===== src/rtl/ls165.sv =====
// rtl/ls165.sv - LS165-style parallel-in/serial-out shift register
// Stage A is q[0] (serial in), stage H is q[WIDTH-1] (serial out); load is synchronous.
module ls165 #(
    parameter int WIDTH = 8
) (
    input  logic             CLK,
    input  logic             CLR,
    input  logic             SH_LD_n,
    input  logic             CLK_INH,
    input  logic             SER,
    input  logic [WIDTH-1:0] D,
    output logic             QH,
    output logic             QH_n
);

    logic [WIDTH-1:0] q;

    // Priority: clear > load > inhibit > shift toward H.
    always_ff @(posedge CLK or posedge CLR) begin
        if (CLR) begin
            q <= '0;
        end else if (!SH_LD_n) begin
            q <= D;
        end else if (!CLK_INH) begin
            q <= {q[WIDTH-2:0], SER};
        end
    end

    assign QH   = q[WIDTH-1];
    assign QH_n = ~q[WIDTH-1];

endmodule


===== config.mk =====
export PLATFORM = asap7
export DESIGN_NAME = ls165
export DESIGN_NICKNAME = d
export VERILOG_FILES = /design/src/rtl/ls165.sv
export SDC_FILE = /design/constraint.sdc
export NUM_CORES = 1
export LEC_CHECK = 0
export BUFFER_PORTS_ARGS = -buffer_cell BUFx2_ASAP7_75t_R
export CAP_MARGIN = 0
export CORE_AREA = 1 1 5.1 5.3
export CORNER = BC
export CTS_CLUSTER_DIAMETER = 25
export DETAILED_ROUTE_END_ITERATION = 8
export DIE_AREA = 0 0 6.1 6.3
export PLACE_DENSITY = 0.68
export SYNTH_ARGS = -nofsm -noshare
export SYNTH_HDL_FRONTEND = slang
export SYNTH_SLANG_ARGS = --single-unit

===== constraint.sdc =====
# times in ps, capacitances in fF
create_clock -name CLK -period 100 [get_ports CLK]
set_input_delay 5 -clock CLK [delete_from_list [all_inputs] [get_ports CLK]]
set_output_delay 5 -clock CLK [all_outputs]
set_load 0.5 [all_outputs]

# Yosys cells after proc, flatten, opt, wreduce, memory -nomap -nowiden
# Cells that the tools add are included.
# op_classes
n_bitwise,1
n_mux,2
n_eq_ne,1
# ops
cell,n
8-bit 2-to-1 mux,2
2-bit != test (second input constant),1
1-bit NOT,1
# totals
register_bits,8
inputBits,13
output_inout_bits,2
word_cells,5

# Depth between registers and ports, before layout
# Gate-level depths: netlist of the first run.
# logic_depth
word_depth,2
mapped_depth,5
ltp_nobuf,3

# Least setup slack after synthesis of the first run
# Ideal clock, no wire load.
# synth_timing
path_type,reg2reg
startpoint,"register, netlist name q[2]"
endpoint,register q[2]
slack_ps,-1.9
required_time_ps,85.3
path_buffers,0
arrival_ps,87.2
stages_incl_launch_ff,4
setup_time_ps,14.7
period_less_slack_ps,101.9
path_cell_list,DFFASRHQNx1 NAND2x2 OA211x2 AO21x2
# synth_lines
element,line,text
"end signal, assigned",25,"q <= {q[WIDTH-2:0], SER};"
"end, declared",16,logic [WIDTH-1:0] q;

# Worst setup path in the final report of the first run
# layout_timing
startpoint,register q[7]
endpoint,output port QH
# layout_lines
element,line,text
"end, declared",12,"output logic QH,"
# No word-level cell between the ends.

==> results of run 1 <==
path summary, 6_finish.rpt:
path                       startpoint  endpoint  depth (start not counted)
max                              q[7]        QH                          3
min                              D[3]      q[3]                          3
max reg2reg                      q[2]      q[2]                          3
min reg2reg                      q[0]      q[0]                          3
max in group asynchronous         CLR      q[2]                          4
min in group asynchronous         CLR      q[7]                          4
power breakdown:
group          total, mW  switching, mW  internal (mW)
clock             0.0807         0.0406         0.0402
combinational     0.0781         0.0315         0.0465
sequential         0.121        0.00896          0.112
total              0.280         0.0811          0.199
Yosys cell counts:
cell type and number:
AND2x2 2, AO21x1 6, AO21x2 1, BUFx12f 1
BUFx6f 1, DFFASRHQNx1 8, INVx1 11, NAND2x1 6
NAND2x2 1, OA211x2 7, OA31x2 1, OR2x2 1
TIEHIx1 1
layer usage:
metal / vias up / GRT usage / share of wire
M1: 210 / - / -
M2: 267 / 0.0831 / 0.36
M4: 9 / 0.0241 / 0.11
M6: 0 / 0 / 0
M3: 27 / 0.0667 / 0.44
M7: - / 0 / 0
M5: 0 / 0.0337 / 0.070
critical path, stage by stage, from the launching register on:
cell and delay, ps:
DFFASRHQNx1 44, BUFx3 18, INVx2 4, BUFx3 10
final cells by class:
cell class / count / share of cell area
flip-flops and latches: 8 / 0.319
multi-input cells: 25 / 0.273
repair buffers: 26 / 0.205
well taps: 30 / 0.0919
inverters: 11 / 0.0521
tie cells: 8 / 0.0368
clock buffers: 3 / 0.0230
stage by stage:
stage | cells | power (mW) | instance area, µm² | util | setup slack [ps]
global placement | 99 | 0.192 | 8.62 | 0.525 | -2.13
detailed placement | 99 | 0.193 | 8.62 | 0.525 | -3.46
CTS | 111 | 0.281 | 9.52 | 0.580 | -10.4
floorplan | 54 | 0.175 | 6.87 | - | 0.118
global route | 111 | 0.289 | 9.52 | 0.580 | -13.5
finish | 111 | 0.280 | 9.52 | 0.580 | -9.65
kinds of logic (layout without fill, tap and decap cells):
logic type / after synthesis / count (layout) / synth area share
flops: 8 / 8 / 0.462
simple gates: 10 / 10 / 0.142
buf+inv: 13 / 40 / 0.136
other cells: 1 / 8 / 0.00667
compound gates: 15 / 15 / 0.253
what timing repair did:
action / in CTS / in global routing
hold buffers: 9 / 0
hold endpoints to repair: 15 / 0
setup endpoints to repair: 9 / 9
pin swaps: 5 / 0
resized for setup: 2 / 0
==> flow_summary.json, run 1 <==
{
  "dp_hpwl_um": 87.4,
  "nets": 96,
  "yosysSeqAreaShare": 0.462,
  "synth_warnings": 1,
  "path_class": "register to output port",
  "grt_start_max_net_pins": 17,
  "drc": 0,
  "grt_setup_unrepaired": "true",
  "die-area_um2": 38.4,
  "worstSetupStartpointType": "register",
  "top_regs": "q (8)",
  "synth.distinct_cells": 13,
  "dr_wl_m4_um": 13,
  "vias_per_cell": 4.62,
  "post_drt_wl_per_cell_um": 1.03,
  "syn_inst": 47,
  "postCtsSetupRepairBufs": 0,
  "layout_common_cells": "BUFx2, INVx1, DFFASRHQNx1, TIEHIx1, OA211x2",
  "critPathMaxFanout": 2,
  "regArea_um2": 3.03,
  "wirelength_um": 114,
  "fin_tns_setup_ps": -25.2,
  "fmax_ghz": 9.12,
  "grt_pass1_wl_um": 193,
  "hold_ws_ps": 0.621,
  "min_period_ps": 110,
  "power_density_mw_per_mm2": 29400,
  "clkTransAtPathRegs_ps": 11,
  "ys_seq_elements": 8,
  "skew_ps": 1.10,
  "clock_path_buffers": 2,
  "r2r_slack_ps": -5,
  "crit_path_end_kind": "output port",
  "die_x_um": 6.10,
  "worstPathRequired_ps": 95,
  "antenna_cells": 0,
  "cap_violations": 0,
  "regMostFlops": "q",
  "cts_tree": "built",
  "wl_m3_um": 50,
  "power.leakage_nw": 4.25,
  "fp.dieH_um": 6.30,
  "drive_gt1_frac": 0.531,
  "post-route-worst-setup-slack_ps": -9.65,
  "gp_congestion": 0.479,
  "final_antenna_net_count": 0,
  "largest_register_ff_count": 8,
  "num-fill-cells": 109,
  "violations": "setup timing",
  "syn_area_per_cell_um2": 0.140,
  "clock-sinks": 8,
  "cts-buffers-inserted": 3,
  "synth_top_cell_by_area": "DFFASRHQNx1",
  "final_common_cell": "BUFx2",
  "hold_path.class": "input port to register",
  "syn2layout_area_growth_pct": 45.1,
  "slew-limit-headroom": 0.838,
  "cp_data_arrival_time_ps": 105,
  "tightest_slew_ps": 51.8,
  "port_buffers": 14,
  "dr_total_vias": 513,
  "grt_overflow": 0,
  "grt_pass1_vias": 502,
  "cts.root.buffer_cell": "BUFx2",
  "drt_pass1_iterations": 2,
  "clk_latency_ps": 27,
  "ir_drop_v": 0.00593,
  "grt.total_usage": 0.0413,
  "multi_input_area_um2": 2.60,
  "synthTopCellsByArea": "DFFASRHQNx1, OA211x2, AO21x1",
  "rows": 15,
  "hold_viol": 0,
  "report.final.slew_viol_count": 0,
  "fin_crit_sh": 1.10,
  "initial_core_util": 0.400,
  "yosysTopAreaCellShare": 0.462,
  "drt_iter0_markers": 14,
  "core_um2": 16.4,
  "finalSetupViolCount": 5,
  "wl_m2_um": 41,
  "pin_count": 15,
  "syn_area_um2": 6.56,
  "outcome": "finished, violations left",
  "htree_levels": 1
}
(Power assumes the default switching activity.)
==> run 2: changes to the inputs <==
--- a/config.mk
+++ b/config.mk
@@ -13,6 +13,7 @@
 export DETAILED_ROUTE_END_ITERATION = 8
 export DIE_AREA = 0 0 6.1 6.3
 export PLACE_DENSITY = 0.68
+export SETUP_SLACK_MARGIN = 50.0
 export SYNTH_ARGS = -nofsm -noshare
 export SYNTH_HDL_FRONTEND = slang
 export SYNTH_SLANG_ARGS = --single-unit
==> run 2 against run 1 <==
Effect of this change: the run still ends with setup timing unresolved; critical path depth up 1; combinational power grew 3.7%; sequential share of layout area down 0.24 points; power grew 0.86%; clock skew up 0.15 ps; first-iteration DRC count increased by 21%; clock power hardly changed; worst hold slack improved by 0.085 ps; critical path type is now register to register.
==> flow_summary.json, run 2 (same netlist as run 1, synthesis figures left out) <==
{
  "outcome": "finished, violations left",
  "violations": "setup timing",
  "crit_path_cell_trace": "BUFx3 -> NAND2x1 -> OA211x2 -> AO21x1",
  "dp_hpwl_um": 88.8,
  "hold_path.class": "input port to register",
  "post-route-worst-setup-slack_ps": -9.14,
  "report.final.slew_viol_count": 0,
  "power_density_mw_per_mm2": 29400,
  "fin_crit_sh": 1.09,
  "fin_util": 0.585,
  "tightest_slew_ps": 51.1,
  "min_period_ps": 109,
  "path_class": "register to register",
  "num-fill-cells": 105,
  "dp_slack_ps": -3.04,
  "grt_overflow": 0,
  "regMostFlops": "q",
  "place_area_um2": 8.44,
  "drc": 0,
  "pin_count": 15,
  "top_regs": "q (8)",
  "nets": 97,
  "grt.total_usage": 0.0459,
  "cap_violations": 0,
  "cts-buffers-inserted": 3,
  "worstPathRequired_ps": 115,
  "slowest_delay_ps": 43,
  "power.leakage_nw": 4.30,
  "initial_core_util": 0.400,
  "dr_total_vias": 523,
  "design_area_um2": 9.59,
  "fmax_ghz": 9.16,
  "vias_per_cell": 4.67,
  "wirelength_um": 119,
  "hold_path_depth": 3,
  "grt_pass1_vias": 543,
  "drt_pass1_iterations": 2,
  "post_drt_wl_per_cell_um": 1.06,
  "core_um2": 16.4,
  "cts.root.buffer_cell": "BUFx2",
  "grt_start_max_net_pins": 17,
  "final_antenna_net_count": 0,
  "clock_path_buffers": 2,
  "finalSetupViolCount": 7,
  "crit_path_end_kind": "register",
  "fin_tns_setup_ps": -28.3,
  "grt_setup_unrepaired": "true",
  "fp.dieH_um": 6.30,
  "clk_latency_ps": 28,
  "die-area_um2": 38.4,
  "drive_gt1_frac": 0.537,
  "clkTransAtPathRegs_ps": 11,
  "worstSetupStartpointType": "register",
  "antenna_cells": 0,
  "critPathMaxFanout": 2,
  "slowest_stage": "DFFASRHQNx1",
  "skew_ps": 1.25,
  "clock-sinks": 8,
  "cp_data_arrival_time_ps": 124,
  "gp_congestion": 0.469,
  "worst_r2r_path_depth": 4,
  "die_x_um": 6.10,
  "power_mw": 0.282,
  "htree_levels": 1,
  "grt_pass1_wl_um": 212,
  "port_buffers": 14,
  "layout_common_cells": "BUFx2, INVx1, DFFASRHQNx1, TIEHIx1, OA211x2",
  "cts_tree": "built",
  "final_common_cell": "BUFx2",
  "drt_iter0_markers": 17,
  "slew-limit-headroom": 0.840,
  "ir_drop_v": 0.00415,
  "hold_viol": 0,
  "rows": 15,
  "largest_register_ff_count": 8,
  "syn2layout_area_growth_pct": 46.2
}
[run 2: area by class of cell]
cell class,count,area [µm²],share of cell area
Inverter,11,0.496,0.0517
Timing Repair Buffer,27,2.03,0.211
Sequential cell,8,3.03,0.316
Multi-Input combinational cell,25,2.60,0.271
Tap cell,30,0.875,0.0912
Clock buffer,3,0.219,0.0228
Tie cell,8,0.350,0.0365
[run 2: stage by stage]
step                      cells  hold slack, ps
after floorplan              54            2.27
after CTS                   110           0.174
after detailed placement     97            15.5
after global routing        112           0.153
after global placement       97            15.2
final                       112           0.706
[run 2: timing repair]
item / CTS / global route
hold endpoints to repair: 15 / 2
setup buffers: 1 / 0
hold buffers: 9 / 2
gates resized for setup: 3 / 0
endpoints found under the setup margin: 10 / 10
[run 2: per-layer routing]
| layer | vias up | track usage | wire [µm] |
|---|---|---|---|
| M3 | 25 | 0.0854 | 55 |
| M2 | 276 | 0.0822 | 42 |
| M1 | 212 | - | - |
| M5 | 0 | 0.0348 | 9 |
| M4 | 10 | 0.0252 | 11 |
| M7 | - | 0 | 0 |
| M6 | 0 | 0 | 0 |
[run 2: worst max-delay path, delay by kind of cell (launching register included)]
family          cells  cell delay (ps)
flops               1               43
compound gates      2               32
simple gates        1                6
buf+inv             1               16
[run 2: power breakdown]
part	internal [mW]	switching, mW	total (mW)
registers	0.112	0.00881	0.121
logic	0.0482	0.0327	0.0810
clock network	0.0401	0.0402	0.0804
[run 2: worst paths after layout]
check / start / end / slack (ps)
setup / recovery: q[7] / q[7] / -9
hold reg to reg: q[0] / q[0] / 63
setup reg to reg: q[7] / q[7] / -9
min in group asynchronous: CLR / q[5] / 11
max in group asynchronous: CLR / q[3] / 79
hold / removal: D[3] / q[3] / 0.7
==> run 3: changes to the inputs <==
--- a/config.mk
+++ b/config.mk
@@ -5,14 +5,15 @@
 export SDC_FILE = /design/constraint.sdc
 export NUM_CORES = 1
 export LEC_CHECK = 0
+export ABC_AREA = 1
 export BUFFER_PORTS_ARGS = -buffer_cell BUFx2_ASAP7_75t_R
 export CAP_MARGIN = 0
-export CORE_AREA = 1 1 5.1 5.3
+export CORE_MARGIN = 1
+export CORE_UTILIZATION = 47
 export CORNER = BC
 export CTS_CLUSTER_DIAMETER = 25
 export DETAILED_ROUTE_END_ITERATION = 8
-export DIE_AREA = 0 0 6.1 6.3
-export PLACE_DENSITY = 0.68
+export PLACE_DENSITY = 0.75
 export SETUP_SLACK_MARGIN = 50.0
 export SYNTH_ARGS = -nofsm -noshare
 export SYNTH_HDL_FRONTEND = slang
==> run 3 against run 2 <==
Effect of this change: via count rose by 12%; clock power increased by 2%; wire length up 18%; sequential cell count unchanged; critical path depth fell by 2; utilization grew 13 points; register-to-register slack better by 9.9 ps; worst hold slack about the same; the run still ends with setup timing unresolved; synthesized area increased by 22%; die area decreased by 2.3%.
==> flow_summary.json, run 3 <==
{
  "worst_r2r_path_depth": 4,
  "cts.root.buffer_cell": "BUFx2",
  "grt_pass1_wl_um": 233,
  "antenna_cells": 0,
  "tightest_slew_ps": 50.7,
  "crit_path_end_kind": "output port",
  "clk_latency_ps": 28,
  "post_drt_wl_per_cell_um": 1.15,
  "rr_endpoint": "q[7]",
  "wl_m2_um": 49,
  "synth.most_common_cell": "NAND2x1",
  "synth_warnings": 1,
  "ys.flop_type": "DFFASRHQNx1",
  "rows": 14,
  "num-fill-cells": 80,
  "slowest_stage": "DFFASRHQNx1",
  "ir_drop_v": 0.00635,
  "gp_congestion": 0.470,
  "critPathMaxFanout": 2,
  "fin_crit_sh": 1.00,
  "r2r_slack_ps": 0.8,
  "cts-buffers-inserted": 3,
  "power.leakage_nw": 5.16,
  "core_um2": 15.3,
  "final_common_cell": "BUFx2",
  "wirelength_um": 140,
  "drt_iter0_markers": 3,
  "violations": "setup timing",
  "largest_register_ff_count": 8,
  "outcome": "finished, violations left",
  "dr_wl_m4_um": 14,
  "hold_path.class": "input port to register",
  "crit_start": "q[7]",
  "clock-sinks": 8,
  "design_area_um2": 10.9,
  "hold_viol": 0,
  "synth_comb_area_leader": "simple AND/OR/NAND/NOR gates",
  "hold_start": "SH_LD_n",
  "dp_hpwl_um": 111,
  "die-area_um2": 37.5,
  "pin_count": 15,
  "cts_tree": "built",
  "drt_pass1_iterations": 2,
  "synth_top_cell_by_area": "DFFASRHQNx1",
  "skew_ps": 0.945,
  "dr_total_vias": 588,
  "worstSetupStartpointType": "register",
  "post-route-worst-setup-slack_ps": -0.353,
  "placed_cells": 107,
  "synth_compound_area_frac": 0.138,
  "yosysTopAreaCellShare": 0.379,
  "grt.total_usage": 0.0528,
  "grt_start_max_net_pins": 13,
  "report.final.slew_viol_count": 0,
  "yosys.area_share.simple": 0.346,
  "synth_fa_ha_area_frac": 0,
  "top_regs": "q (8)",
  "ys_async_sr_fraction": 1.00,
  "nets": 109,
  "layout_common_cells": "BUFx2, NAND2x1, INVx1",
  "r2r_start": "q[7]",
  "slew-limit-headroom": 0.842,
  "yosysSeqAreaShare": 0.379,
  "syn2layout_area_growth_pct": 36.1,
  "grt_pass1_vias": 558,
  "grt_setup_unrepaired": "true",
  "synthXorXnorAreaFrac": 0,
  "hold-path-endpoint": "q[2]",
  "clock_path_buffers": 2,
  "hold_path_depth": 3,
  "cp_data_arrival_time_ps": 95,
  "clkTransAtPathRegs_ps": 11,
  "finalSetupViolCount": 1,
  "synthTopCellsByArea": "DFFASRHQNx1, NAND2x1, NAND3x1",
  "fp.dieH_um": 6.13,
  "drc": 0,
  "worstPathRequired_ps": 95,
  "slowest_delay_ps": 42,
  "synth.distinct_cells": 13,
  "vias_per_cell": 4.82,
  "regMostFlops": "q",
  "syn_area_per_cell_um2": 0.136,
  "drive_gt1_frac": 0.394,
  "die_x_um": 6.13,
  "path_class": "register to output port",
  "fin_tns_setup_ps": -0.353,
  "synth_common_cells": "NAND2x1, INVx1, DFFASRHQNx1, NOR2x1, NAND3x1",
  "grt_overflow": 0,
  "htree_levels": 1,
  "syn_inst": 59,
  "crit_path_cell_trace": "INVx1 -> BUFx3",
  "power_density_mw_per_mm2": 27400,
  "syn_area_um2": 8.00,
  "final_antenna_net_count": 0,
  "ys_seq_elements": 8,
  "wl_m3_um": 67,
  "port_buffers": 14,
  "place_area_um2": 9.77,
  "finalNonFillerCells": 122,
  "hold_ws_ps": 0.740,
  "initial_core_util": 0.523,
  "fmax_ghz": 9.96,
  "min_period_ps": 100,
  "cap_violations": 0
}
==> run 3: cell count changes after synthesis, sizes merged, moves of 4 or more <==
cell | before | now
NAND2 | 7 | 11
NAND3 | 0 | 6
OA211 | 7 | 0
AO21 | 7 | 0
NOR2 | 0 | 8
OA21 | 0 | 4
OAI21 | 0 | 5
==> run 3: timing repair <==
item,4_1_cts,5_1_grt
gates cloned,0,0
resized for setup,1,0
endpoints found under the setup margin,10,10
hold endpoints to repair,16,0
setup buffers,1,0
hold buffers,11,0
==> run 3: cell families after synthesis <==
logic type / after synthesis
other: 1
buffers and inverters: 14
and+or+nand+nor: 26
AOI/OAI and AO/OA: 10
DFF: 8
==> run 3: worst max-delay path: cells and delay by family (launching register included) <==
kind,cells,cell delay [ps]
DFF,1,42
buffers and inverters,2,25
==> run 3: final cells by class <==
class                      instances  area (µm²)  area share
multi-input combinational         36        3.88       0.356
sequential                         8        3.03       0.278
timing repair buffer              28        2.10       0.193
tap                               28       0.816      0.0750
inverter                          11       0.496      0.0455
tie                                8       0.350      0.0321
clock buffer                       3       0.219      0.0201
==> run 3: worst max-delay path by stage <==
stage / end / depth (start not counted) / slack, ps
3_5_place_dp: q[1] / 3 / 9
6_report: QH / 2 / -0.4
5_1_grt: QH / 2 / -4
2_1_floorplan: q[6] / 3 / 15
3_3_place_gp: q[6] / 3 / 11
4_1_cts: QH / 2 / -0.1
==> run 3: layer usage <==
layer	GRT usage	share of wire	up-vias
M1	-	-	240
M2	0.108	0.35	304
M3	0.0926	0.48	36
M4	0.0236	0.10	8
M5	0.0400	0.057	0
M6	0	0	0
M7	0	0	-
==> run 3: power breakdown <==
| group | internal (mW) | switching (mW) |
|---|---|---|
| Clock | 0.0402 | 0.0417 |
| Sequential | 0.115 | 0.00811 |
| Combinational | 0.0443 | 0.0497 |
==> run 3: stage by stage <==
step                      setup slack (ps)  utilization  power [mW]
after floorplan                       14.6            -       0.191
after global placement                10.5        0.638       0.205
after detailed placement              8.92        0.638       0.206
after CTS                           -0.125        0.711       0.298
after global routing                 -4.24        0.711       0.308
final                               -0.353        0.711       0.299
